`config.mk`:
```
export PLATFORM = ihp-sg13g2
export DESIGN_NAME = pipeline_ctrl
export DESIGN_NICKNAME = d
export VERILOG_FILES = /design/src/rtl/pipeline_ctrl_pkg.sv /design/src/rtl/pipeline_ctrl_fwd_sel.sv /design/src/rtl/pipeline_ctrl.sv
export SDC_FILE = /design/constraint.sdc
export NUM_CORES = 1
export LEC_CHECK = 0
export BUFFER_PORTS_ARGS = -buffer_cell sg13g2_buf_2
export CAP_MARGIN = 5
export CORE_MARGIN = 17
export CORE_UTILIZATION = 45
export DETAILED_ROUTE_END_ITERATION = 8
export PLACE_DENSITY = 0.72
export SLEW_MARGIN = 20
export SYNTH_ARGS = -nofsm -noshare
export SYNTH_HDL_FRONTEND = slang
export SYNTH_HIERARCHICAL = 1
export SYNTH_SLANG_ARGS = --single-unit
```
`constraint.sdc`:
```
create_clock -name clock -period 2.4 [get_ports clock]
set_input_delay 0.12 -clock clock [delete_from_list [all_inputs] [get_ports clock]]
set_output_delay 0.12 -clock clock [all_outputs]
set_load 0.005 [all_outputs]
```
`src/rtl/pipeline_ctrl_pkg.sv`:
```
// Shared types and constants for the pipeline sequencing controller.
// Latency: n/a (definitions only).
// Backpressure: n/a (definitions only).
// Contents: forwarding select encodings, controller FSM state type and a
// register-match helper used by both the forwarding and the hazard logic.
package pipe_ctrl_pkg;

  localparam logic [1:0] FWD_REG   = 2'b00;  // register file qa/qb
  localparam logic [1:0] FWD_EXR   = 2'b01;  // EX ALU result r
  localparam logic [1:0] FWD_MEMR  = 2'b10;  // MEM ALU result mr
  localparam logic [1:0] FWD_MEMDO = 2'b11;  // MEM load data mdo

  typedef enum logic {
    RUN  = 1'b0,
    WAIT = 1'b1
  } ctrl_state_t;

  // A stage supplies a source operand when it writes a register, that
  // register is not $0, and it is the register being read.
  function automatic logic reg_match(input logic       wr,
                                     input logic [4:0] dest,
                                     input logic [4:0] src);
    return wr && (dest != 5'd0) && (dest == src);
  endfunction

endpackage

```
`src/rtl/pipeline_ctrl_fwd_sel.sv`:
```
// Forwarding select for one ID-stage source register.
// Latency: purely combinational, zero cycles.
// Backpressure: none; the select follows the current EX/MEM fields.
// Ports: src (source reg number), EX fields (edest_reg, ewreg, em2reg),
// MEM fields (mdest_reg, mwreg, mm2reg), sel (2-bit forwarding select).
module fwd_sel
  import pipe_ctrl_pkg::*;
(
  input  logic [4:0] src,
  input  logic [4:0] edest_reg,
  input  logic       ewreg,
  input  logic       em2reg,
  input  logic [4:0] mdest_reg,
  input  logic       mwreg,
  input  logic       mm2reg,
  output logic [1:0] sel
);

  logic ex_hit;
  logic mem_hit;

  assign ex_hit  = reg_match(ewreg, edest_reg, src);
  assign mem_hit = reg_match(mwreg, mdest_reg, src);

  // A load in EX has no data yet, so it never produces FWD_EXR; that case
  // is stalled by the load-use logic and picked up from MEM next cycle.
  always_comb begin
    sel = FWD_REG;
    if (ex_hit && !em2reg) begin
      sel = FWD_EXR;
    end else if (mem_hit) begin
      sel = mm2reg ? FWD_MEMDO : FWD_MEMR;
    end
  end

endmodule

```
`src/rtl/pipeline_ctrl.sv`:
```
// Pipeline sequencing controller: forwarding selects, load-use bubble and
// a wait-state FSM freezing all stages during a data-memory handshake.
// Latency: selects/enables combinational; mem_err and counters one cycle.
// Backpressure: freeze while MEM access lacks dmem_ack, bounded by MAX_WAIT.
// Ports: clock/reset; rs, rt, uses_rs, uses_rt (ID); edestReg, ewreg,
// em2reg (EX); mdestReg, mwreg, mm2reg, mwmem (MEM); dmem_ack in;
// fwda, fwdb, pc_we, ifid_we, idex_we, exmem_we, memwb_we, idex_bubble,
// dmem_req, mem_err out. Define PIPE_CTRL_PERF_EN to add load_use_cnt and
// mem_wait_cnt saturating performance counters.
module pipeline_ctrl
  import pipe_ctrl_pkg::*;
#(
  parameter int MAX_WAIT = 16,
  parameter int CNT_W    = 32
) (
  input  logic             clock,
  input  logic             reset,
  input  logic [4:0]       rs,
  input  logic [4:0]       rt,
  input  logic             uses_rs,
  input  logic             uses_rt,
  input  logic [4:0]       edestReg,
  input  logic             ewreg,
  input  logic             em2reg,
  input  logic [4:0]       mdestReg,
  input  logic             mwreg,
  input  logic             mm2reg,
  input  logic             mwmem,
  input  logic             dmem_ack,
  output logic [1:0]       fwda,
  output logic [1:0]       fwdb,
  output logic             pc_we,
  output logic             ifid_we,
  output logic             idex_we,
  output logic             exmem_we,
  output logic             memwb_we,
  output logic             idex_bubble,
  output logic             dmem_req,
  output logic             mem_err
`ifdef PIPE_CTRL_PERF_EN
  ,
  output logic [CNT_W-1:0] load_use_cnt,
  output logic [CNT_W-1:0] mem_wait_cnt
`endif
);

  if (MAX_WAIT < 1 || MAX_WAIT > 255 || CNT_W < 1) begin : g_bad_param
    $error("pipeline_ctrl: MAX_WAIT must be 1..255 and CNT_W >= 1");
  end

  localparam logic [7:0] MAX_WAIT_C = 8'(MAX_WAIT);

  ctrl_state_t state;
  ctrl_state_t state_nxt;
  logic [7:0]  wait_cnt;
  logic [7:0]  wait_nxt;
  logic        freeze;
  logic        timeout;
  logic        mem_op;
  logic        load_use;
  logic [1:0]  sel_a;
  logic [1:0]  sel_b;

  fwd_sel u_fwd_a (
    .src       (rs),
    .edest_reg (edestReg),
    .ewreg     (ewreg),
    .em2reg    (em2reg),
    .mdest_reg (mdestReg),
    .mwreg     (mwreg),
    .mm2reg    (mm2reg),
    .sel       (sel_a)
  );

  fwd_sel u_fwd_b (
    .src       (rt),
    .edest_reg (edestReg),
    .ewreg     (ewreg),
    .em2reg    (em2reg),
    .mdest_reg (mdestReg),
    .mwreg     (mwreg),
    .mm2reg    (mm2reg),
    .sel       (sel_b)
  );

  assign mem_op = mm2reg | mwmem;

  // Unlike the selects, the hazard only counts operands actually read.
  assign load_use = ewreg && em2reg &&
                    ((uses_rs && reg_match(ewreg, edestReg, rs)) ||
                     (uses_rt && reg_match(ewreg, edestReg, rt)));

  always_ff @(posedge clock or posedge reset) begin
    if (reset) begin
      state    <= RUN;
      wait_cnt <= 8'd0;
      mem_err  <= 1'b0;
    end else begin
      state    <= state_nxt;
      wait_cnt <= wait_nxt;
      if (timeout) begin
        mem_err <= 1'b1;
      end
    end
  end

  // wait_cnt counts freeze cycles of the current access; the cycle where it
  // equals MAX_WAIT is the release cycle, giving exactly MAX_WAIT freezes.
  always_comb begin
    state_nxt   = state;
    wait_nxt    = wait_cnt;
    freeze      = 1'b0;
    timeout     = 1'b0;
    unique case (state)
      RUN: begin
        if (mem_op && !dmem_ack) begin
          freeze    = 1'b1;
          state_nxt = WAIT;
          wait_nxt  = 8'd1;
        end
      end
      WAIT: begin
        if (dmem_ack) begin
          state_nxt = RUN;
          wait_nxt  = 8'd0;
        end else if (wait_cnt == MAX_WAIT_C) begin
          timeout   = 1'b1;
          state_nxt = RUN;
          wait_nxt  = 8'd0;
        end else begin
          freeze    = 1'b1;
          wait_nxt  = wait_cnt + 8'd1;
        end
      end
      default: begin
        state_nxt = RUN;
        wait_nxt  = 8'd0;
      end
    endcase
  end

  // Freeze overrides the load-use stall; reset forces everything idle.
  always_comb begin
    pc_we       = 1'b0;
    ifid_we     = 1'b0;
    idex_we     = 1'b0;
    exmem_we    = 1'b0;
    memwb_we    = 1'b0;
    idex_bubble = 1'b0;
    dmem_req    = 1'b0;
    fwda        = FWD_REG;
    fwdb        = FWD_REG;
    if (!reset) begin
      fwda     = sel_a;
      fwdb     = sel_b;
      dmem_req = mem_op;
      if (!freeze) begin
        idex_we     = 1'b1;
        exmem_we    = 1'b1;
        memwb_we    = 1'b1;
        pc_we       = !load_use;
        ifid_we     = !load_use;
        idex_bubble = load_use;
      end
    end
  end

`ifdef PIPE_CTRL_PERF_EN
  always_ff @(posedge clock or posedge reset) begin
    if (reset) begin
      load_use_cnt <= '0;
      mem_wait_cnt <= '0;
    end else begin
      if (idex_bubble && (load_use_cnt != {CNT_W{1'b1}})) begin
        load_use_cnt <= load_use_cnt + 1'b1;
      end
      if (freeze && (mem_wait_cnt != {CNT_W{1'b1}})) begin
        mem_wait_cnt <= mem_wait_cnt + 1'b1;
      end
    end
  end
`endif

endmodule

```
==> results.md, run 1 <==
* Initial Utilization at 0.4776
* Layout Utilization at 0.5806
* Core area at 3803 µm²
* Final worst-path cycle share at 0.6696
* Die area at between 9000 and 10000 µm²
* Worst Path Required at 2.28 ns
* Synthesized flop and latch total at 10
* Post-DP HPWL at approximately 3.7 mm
* Arr. time, crit path at roughly 1.5 ns
* Sw Ratio at 0.2494
* Worst Hold Launch: dmem_ack
* Combinational share of power at 0.253
* Setup TNS at 0 ns
* Gpl congestion at between 0.5 and 0.6
* # hold bufs at CTS at 0
* CTS tree: done
* Die H at ~100 µm
* I/O Pins at 42
* Cells after Synth at 136
* CP Launch Point: wait_cnt[0]
* Layout Skew at about 0.0032 ns
* Cell family with most CP delay: simple AND/OR/NAND/NOR gates
* Final setup fails at 0
* Top-area cell type share of the netlist area at 0.2697
* Commonest register cell after synthesis: dfrbpq_1
* First-pass GRT wire length at just over 7 mm
* CTS H-tree depth at 1
* Max-fanout violation count at 0
* Register area share after synthesis at 0.2697
* Fin nets at about 210
* Power density cells at around 190 nW/µm²
* Clk slew on worst S/H paths at about 0.060 ns
* Initial DRC count at 69
* Largest net degree at the start of global routing at 9
* Slew Limit Fails at 0
* Resized cells post-CTS at 0
* Vias/cell at 6.123
* Avg WL per Cell at ~24 µm
* Largest cells by area after synthesis: dfrbpq_1 27%, xor2_1 13%, xnor2_1 8.8%, o21ai_1 7.0%, nand3_1 5.0%
* IO buf count at 41
* Synth area leader: dfrbpq_1
* Pre-CTS setup slack at around 0.97 ns
* Die width at ~98 µm
* Reg power frac at 0.599
* Fmax at ~620 MHz
* Largest buffer count on any clock path at 2
* Synthesized Nets at approximately 170
* Slowest-stage cell, CP: a221oi_1
* Largest fanout on the critical path at 8
* Overflow left after global routing at 0
* ANT nets after route at 0
* TritonCTS Sinks at 10
* Tmin final at between 1.5 and 2 ns
* Initial DRT Pass Iterations at 4
* Internal power at 0.3084 mW
* Clk pwr share at 0.147
* Crit path cell chain: nor4_2, nand4_1, a221oi_1, nor2b_1, buf_2
* Hold Path Class: in2reg
* Area grow syn2layout at 21.58%
* Max-cap violation count at 0
* Antenna violations before repair at 0
* Synth unique cells at 26
* Fillers at 232
* Worst r2r src: wait_cnt[0]
* Gr usage total at 0.06776
* Total setup buffers inserted after CTS at 0
* Worst hold slack at 0.1936 ns
* Final setup margin at 0.7931 ns
* Leak pwr at around 110 nW
* Crit. End Element: output port
* Final hold vios at 0
* Num rows at 16
* Share of cells above drive strength 1 at 0.2737
* Final WL at roughly 4.4 mm
* Sw power at just over 0.1 mW
* Most instantiated cells after synthesis: 16 x xor2_1, 14 x o21ai_1, 11 x xnor2_1
* Root buf cell: buf_2
* Startpoint Class: flop
* Largest stage delay, worst path at approximately 0.34 ns
* Maximum vdd drop at 0.001973 V
* Max-slew headroom at 0.8773
* Vias at roughly 1100
* CTS buffer count at 3
* Tap cells at 0
* Most common cell in the netlist: xor2_1
* Number of diodes at 0
* Critical path class: reg2out
* Number of global-route vias before repair at ~1100
* Residual DRC at 0
* Worst-margin pin slew at between 0.3 and 0.4 ns
* RSZ-0062 raised after global routing: no
* Outcome: finished, final reports clean
* Later-pin clock latency in the skew report at about 0.16 ns
* Syn Area/Cell at ~13 µm²
* Synth warnings at 5
* WP buf/inv at 1
* Synth Cell Area at 1816 µm²
==> state kept, by name (all words and copies together) (netlist names) <==
| register | count |
|---|---|
| wait_cnt | 8 |
| mem_err | 1 |
| state | 1 |
==> cells by family (layout without fill, tap and decap cells) <==
group	count (synthesis)	in the layout	synth area share
buf+inv	12	55	0.03996
xor+xnor	27	27	0.2158
compound gates	27	27	0.1488
flops	10	10	0.2697
simple gates	60	60	0.3257
==> worst paths after layout <==
| check | end | slack, ns | cells after the start |
|---|---|---|---|
| max reg2reg | wait_cnt[4] | 1.34 | 5 |
| min in group asynchronous | state | 0.27 | 2 |
| min | state | 0.19 | 4 |
| min reg2reg | mem_err | 0.29 | 2 |
| max | ifid_we | 0.79 | 5 |
| max in group asynchronous | wait_cnt[7] | 1.85 | 3 |
==> through the flow <==
stage,total power [mW],cell area [µm²],std cells
finish,0.4110,2208,179
global route,0.4300,2208,179
CTS,0.4106,2208,179
detailed placement,0.3534,2181,176
global placement,0.3485,2181,176
floorplan,0.3030,1816,136
==> placed cells by master, fill, tap and decap left out <==
master	instances
and3_1	1
a21oi_1	6
xor2_1	16
nand4_1	1
nor2_1	9
and4_1	2
a21o_1	5
dfrbpq_1	10
buf_1	2
inv_2	1
nand3_1	10
and2_1	1
nor2b_1	7
nand2b_1	6
or4_1	2
nor3_2	2
a221oi_1	1
a22oi_1	1
buf_2	44
nand2_1	7
and4_2	1
o21ai_1	14
xnor2_1	11
nor4_2	1
nor4_1	8
inv_1	8
or2_1	2
==> power groups by stage <==
stage,logic [mW],registers (mW),clock network (mW)
floorplan,0.0560,0.247,0
global route,0.114,0.247,0.0682
CTS,0.104,0.246,0.0606
finish,0.104,0.246,0.0606
global placement,0.0999,0.249,0
detailed placement,0.103,0.250,0
==> worst reg2reg max path, stage delays in order (launching register included) <==
cell and delay, ns:
dfrbpq_1 0.26, nor4_2 0.16, nand4_1 0.27, nand3_1 0.11, nand2b_1 0.06, a21o_1 0.11
==> final cells by class <==
type,count,area (µm²),share of cell area
clock buffers,3,27.22,0.01233
repair buffers,43,386.5,0.1750
flip-flops and latches,10,489.9,0.2219
inverters,9,50.80,0.02301
multi-input cells,114,1254,0.5678
==> metal layers <==
layer   track usage  routed length (µm)
Metal2       0.1929                2522
Metal3      0.09176                1768
Metal4            0                  81
Metal5            0                   0
Note: power is estimated with default switching activity, not from simulation.
==> run 2: changes to the inputs <==
--- a/config.mk
+++ b/config.mk
@@ -10,7 +10,7 @@
 export CORE_MARGIN = 17
 export CORE_UTILIZATION = 45
 export DETAILED_ROUTE_END_ITERATION = 8
-export PLACE_DENSITY = 0.72
+export PLACE_DENSITY = 0.75
 export SLEW_MARGIN = 20
 export SYNTH_ARGS = -nofsm -noshare
 export SYNTH_HDL_FRONTEND = slang
==> constraint.sdc (replaced) <==
create_clock -name clock -period 1.3 [get_ports clock]
set_input_delay 0.065 -clock clock [delete_from_list [all_inputs] [get_ports clock]]
set_output_delay 0.065 -clock clock [all_outputs]
set_load 0.005 [all_outputs]
==> results.md, run 2 (synthesis results as in run 1) <==
* Gpl congestion at 0.5436 (-7.6%)
* I/O Pins at 42 (unchanged)
* Later-pin clock latency in the skew report at 0.15 ns (about the same)
* Largest fanout on the critical path at 5 (-3)
* Fin nets at 217 (+2.8%)
* Most frequent cells in the layout: 44 x buf_2, 16 x xor2_1, 14 x o21ai_1, 11 x xnor2_1, 10 x nand3_1
* Slowest-stage cell, CP: a221oi_1
* Root buf cell: buf_2
* Outcome: finished, final reports clean
* Most flops, register: wait_cnt
* Avg WL per Cell at 24.43 µm (about the same)
* Final hold vios at 0 (unchanged)
* Antenna violations before repair at 0 (unchanged)
* Die area at 9512 µm² (unchanged)
* Vias/cell at 6.141 (+0.29%)
* First-pass GRT wire length at 7.084 mm (+0.40%)
* Die width at 97.53 µm (unchanged)
* Initial Utilization at 0.4776 (unchanged)
* Slew Limit Fails at 0 (unchanged)
* Number of diodes at 0 (unchanged)
* Tap cells at 0 (unchanged)
* Largest stage delay, worst path at 0.23 ns (-0.11 ns)
* Final worst-path cycle share at 0.9105
* CTS H-tree depth at 1 (unchanged)
* Critical path class: reg2out
* Max-fanout violation count at 0 (unchanged)
* ANT nets after route at 0 (unchanged)
* Max-cap violation count at 0 (unchanged)
* Number of flip-flops in the largest register at 8 (unchanged)
* CTS tree: done
* Initial DRT Pass Iterations at 4 (unchanged)
* Number of global-route vias before repair at 1052 (-2.4%)
* Share of cells above drive strength 1 at 0.2973 (+0.02355)
* Clk pwr share at 0.135 (-0.012)
* Clk slew on worst S/H paths at 0.06 ns (about the same)
* Largest registers: wait_cnt: 8 flops, mem_err: 1 flops, state: 1 flops
* Die H at 97.53 µm (unchanged)
* TritonCTS Sinks at 10 (unchanged)
* Layout Skew at 0.002169 ns (-0.001018 ns)
* Max-slew headroom at 0.8906 (+0.01335)
* Reg power frac at 0.581 (-0.018)
* Combinational share of power at 0.284 (+0.031)
* Post-DP HPWL at 3.821 mm (+4.0%)
* Leak pwr at 105.2 nW (-1.8%)
* Worst-margin pin slew at 0.2743 ns (-0.03346 ns)
* Fmax at 844.9 MHz
* Maximum vdd drop at 0.001274 V (-35%)
* Crit path cell chain: nor4_2, nand4_1, a221oi_1, nor2b_2, buf_2
* Crit. End Element: output port
* Largest net degree at the start of global routing at 9 (unchanged)
* Worst Path Required at 1.24 ns (-1.04 ns)
* Final WL at 4.520 mm (+3.4%)
* Area grow syn2layout at 25.47%
* Vias at 1136 (+3.6%)
* Overflow left after global routing at 0 (unchanged)
* Arr. time, crit path at 1.12 ns (-0.37 ns)
* Sw power at 0.1890 mW (+84%)
* CTS buffer count at 3 (unchanged)
* IO buf count at 41 (unchanged)
* Placed inst area at 2195 µm² (+0.67%)
* Design Area, Final at 2279 µm² (+3.2%)
* Setup TNS at 0 ns (unchanged)
* Core area at 3803 µm² (unchanged)
* RSZ-0062 raised after global routing: yes
* Startpoint Class: flop
* Hold Path Class: in2reg
* Power density cells at 340.0 nW/µm² (+83%)
* Tmin final at 1.184 ns
* Largest buffer count on any clock path at 2 (unchanged)
* Num rows at 16 (unchanged)
* Most common cell after layout, fill and taps aside: buf_2
* Sw Ratio at 0.2439 (-0.005552)
* Final setup fails at 0 (unchanged)
* Residual DRC at 0 (unchanged)
* Gr usage total at 0.06776 (unchanged)
* Internal power at 0.5858 mW (+90%)
* Initial DRC count at 92 (+33%)
run 2: cell types whose count changed in the layout (fill, tap and decap cells not counted):
cell,before,now
nor2b_2,0,1
dfrbpq_1,10,6
nor2b_1,7,6
buf_1,2,7
dfrbpq_2,0,4
buf_8,0,1
run 2: area by class of cell:
| type | count | area [µm²] |
|---|---|---|
| Timing Repair Buffer | 49 | 446.3 |
| Sequential cell | 10 | 497.1 |
| Clock buffer | 3 | 27.22 |
| Fill cell | 218 | 1524 |
| Multi-Input combinational cell | 114 | 1257 |
| Inverter | 9 | 50.80 |
run 2: what timing repair did:
action                                  in CTS  in global routing
endpoints found under the setup margin       0                  6
hold endpoints to repair                     0                  0
setup buffers                                0                  4
hold buffers                                 0                  0
resized for setup                            0                  7
run 2: metrics by stage:
stage	power, mW	util	cells	setup WS, ns	hold WS, ns
after floorplan	0.5593	-	136	0.1295	0.1550
after global placement	0.6432	0.5773	178	0.2215	0.2735
after detailed placement	0.6552	0.5773	178	0.1964	0.2764
after CTS	0.7546	0.5844	181	0.007808	0.1621
after global routing	0.8133	0.5992	185	-0.08269	0.1863
final	0.7749	0.5992	185	0.1164	0.1613
run 2: final timing paths:
check	startpoint	depth (start not counted)	slack, ns	to
setup / recovery	wait_cnt[1]	5	0.12	ifid_we
hold / removal	dmem_ack	4	0.16	state
setup reg to reg	wait_cnt[0]	6	0.24	wait_cnt[7]
hold reg to reg	mem_err	2	0.29	mem_err
max in group asynchronous	reset	3	0.79	wait_cnt[7]
min in group asynchronous	reset	2	0.29	state
run 2: power groups by stage:
stage	clock network, mW	registers (mW)	logic (mW)
after CTS	0.106	0.453	0.195
after global placement	0	0.458	0.185
after floorplan	0	0.456	0.103
after global routing	0.121	0.451	0.242
final	0.105	0.450	0.220
after detailed placement	0	0.460	0.195
run 2: metal layers:
layer / share of wire / vias up / track usage / wire length, µm
Metal5: 0 / - / 0 / 0
Metal1: - / 580 / - / -
Metal4: 0.042 / 0 / 0.002109 / 192
Metal2: 0.57 / 513 / 0.1987 / 2594
Metal3: 0.38 / 43 / 0.08590 / 1733
run 2: worst max-delay path: cells and delay by family (launching register included):
| kind | cells | cell delay (ns) |
|---|---|---|
| flip-flops | 1 | 0.21 |
| buffers and inverters | 1 | 0.09 |
| AND/OR/NAND/NOR | 3 | 0.44 |
| AO/OA/AOI/OAI | 1 | 0.23 |
==> run 3: changes to the inputs <==
--- a/config.mk
+++ b/config.mk
@@ -6,11 +6,10 @@
 export NUM_CORES = 1
 export LEC_CHECK = 0
 export BUFFER_PORTS_ARGS = -buffer_cell sg13g2_buf_2
-export CAP_MARGIN = 5
 export CORE_MARGIN = 17
-export CORE_UTILIZATION = 45
+export CORE_UTILIZATION = 40
 export DETAILED_ROUTE_END_ITERATION = 8
-export PLACE_DENSITY = 0.75
+export PLACE_DENSITY = 0.68
 export SLEW_MARGIN = 20
 export SYNTH_ARGS = -nofsm -noshare
 export SYNTH_HDL_FRONTEND = slang
==> results.md, run 3 (synthesis results as in run 1) <==
* Die H at 101.4 µm (+4.0%)
* Leak pwr at 135.6 nW (+29%)
* Post-DP HPWL at 3.734 mm (-2.3%)
* Number of global-route vias before repair at 1127 (+7.1%)
* Final setup margin at 0.07732 ns (-0.03905 ns)
* Tmin final at 1.223 ns (+0.03905 ns)
* Initial DRC count at 64 (-30%)
* Gr usage total at 0.05947 (-0.008287)
* Final WL at 4.578 mm (+1.3%)
* Number of diodes at 0 (unchanged)
* Largest net degree at the start of global routing at 9 (unchanged)
* First-pass GRT wire length at 6.940 mm (-2.0%)
* Pre-CTS setup slack at 0.1694 ns (-0.02700 ns)
* CTS tree: done
* Largest fanout on the critical path at 6 (+1)
* Arr. time, crit path at 1.16 ns (+0.04 ns)
* Worst-margin pin slew at 0.2605 ns (-0.01377 ns)
* Clk slew on worst S/H paths at 0.06 ns (about the same)
* Number of flip-flops in the largest register at 8 (unchanged)
* Fmax at 817.9 MHz (-3.2%)
* Max-fanout violation count at 0 (unchanged)
* Root buf cell: buf_2
* Vias at 1139 (+0.26%)
* Slew Limit Fails at 0 (unchanged)
* ANT nets after route at 0 (unchanged)
* Core area at 4287 µm² (+13%)
* Dpl cells at 178 (unchanged)
* Die width at 101.4 µm (+4.0%)
* Max-cap violation count at 0 (unchanged)
* CTS H-tree depth at 1 (unchanged)
* Most frequent cells in the layout: 46 x buf_2, 16 x xor2_1, 14 x o21ai_1, 11 x xnor2_1, 10 x nand3_1
* Share of cells above drive strength 1 at 0.2957 (-0.001598)
* IO buf count at 41 (unchanged)
* Maximum vdd drop at 0.001141 V (-11%)
* Final setup fails at 0 (unchanged)
* Critical path class: reg2out
* CTS buffer count at 3 (unchanged)
* Worst Path Required at 1.24 ns (about the same)
* Gpl congestion at 0.5667 (+4.2%)
* Max-slew headroom at 0.8961 (+0.005493)
* Crit. End Element: output port
* Outcome: finished, final reports clean
* Final worst-path cycle share at 0.9405 (+0.03004)
* Hold Path Class: in2reg
* Crit-path most repeated cell: buf_2
* RSZ-0062 raised after global routing: yes
* Startpoint Class: flop
* Initial Utilization at 0.4236 (-0.05396)
* Final hold vios at 0 (unchanged)
* TritonCTS Sinks at 10 (unchanged)
* Num rows at 17 (+1)
* Finished Layout Cells at 186 (+0.54%)
* Overflow left after global routing at 0 (unchanged)
* Residual DRC at 0 (unchanged)
* Fin nets at 218 (+0.46%)
* Power density cells at 341.3 nW/µm² (+0.36%)
* Worst hold slack at 0.1506 ns (-0.01069 ns)
* Die area at 10280 µm² (+8.1%)
* Later-pin clock latency in the skew report at 0.16 ns (about the same)
* Slowest-stage cell, CP: dfrbpq_2
* Vias/cell at 6.124 (-0.27%)
* Fillers at 258 (+18%)
* Avg WL per Cell at 24.61 µm (+0.74%)
* I/O Pins at 42 (unchanged)
* Tap cells at 0 (unchanged)
* Largest stage delay, worst path at 0.21 ns (-0.02 ns)
* Design Power at 0.7752 mW (about the same)
* Largest registers: wait_cnt: 8 flops, mem_err: 1 flops, state: 1 flops
* Initial DRT Pass Iterations at 4 (unchanged)
* Area grow syn2layout at 25.08%
* Crit path cell chain: nor4_2, nand4_1, a221oi_1, buf_2, nor2b_2, buf_2
* Most flops, register: wait_cnt
* Most common cell after layout, fill and taps aside: buf_2
* Largest buffer count on any clock path at 2 (unchanged)
* Antenna violations before repair at 0 (unchanged)
* Layout Utilization at 0.5298 (-0.06940)
* Layout Skew at 0.002757 ns (+0.0005881 ns)
==> run 3: what timing repair did <==
| item | in CTS | in global routing |
|---|---|---|
| setup buffers | 0 | 5 |
| pin swaps | 2 | 3 |
| gates resized for setup | 2 | 3 |
| endpoints found under the hold margin | 0 | 0 |
| setup endpoints to repair | 2 | 6 |
| hold buffers | 0 | 0 |
| cloned | 0 | 0 |
==> run 3: per-stage QoR <==
| stage | TNS (ns) | area (µm²) |
|---|---|---|
| after floorplan | 0 | 1816 |
| after global placement | 0 | 2195 |
| after detailed placement | 0 | 2195 |
| after CTS | 0 | 2228 |
| after global routing | -0.05118 | 2272 |
| final | 0 | 2272 |
==> run 3: area by class of cell <==
type	instances	area, µm²	share of cell area
clock buffer	3	27.22	0.01198
inverter	9	50.80	0.02236
timing repair buffer	50	440.9	0.1941
multi-input combinational	114	1257	0.5535
sequential	10	495.3	0.2181
==> run 3: critical path: cells and delay by family (launching register included) <==
| family | cells | cell delay [ns] |
|---|---|---|
| flops | 1 | 0.21 |
| compound gates | 1 | 0.15 |
| simple gates | 3 | 0.43 |
| buf+inv | 2 | 0.20 |
==> run 3: power breakdown <==
group / switching (mW) / internal [mW]
logic: 0.111 / 0.101
registers: 0.0174 / 0.437
clock network: 0.0634 / 0.0459
total: 0.192 / 0.583
==> run 3: layer usage <==
layer | GRT usage | vias up | wire [µm]
Metal5 | 0 | - | 0
Metal3 | 0.08087 | 44 | 1709
Metal4 | 0.005636 | 0 | 215
Metal1 | - | 582 | -
Metal2 | 0.1639 | 513 | 2653
==> run 3: worst paths after layout <==
path                              from     endpoint  slack [ns]  cells after the start
max                        wait_cnt[0]      ifid_we        0.08                      6
min                           dmem_ack        state        0.15                      4
max reg2reg                wait_cnt[0]  wait_cnt[4]        0.29                      6
min reg2reg                    mem_err      mem_err        0.31                      2
max in group asynchronous        reset  wait_cnt[3]        0.80                      3
min in group asynchronous        reset        state        0.23                      2
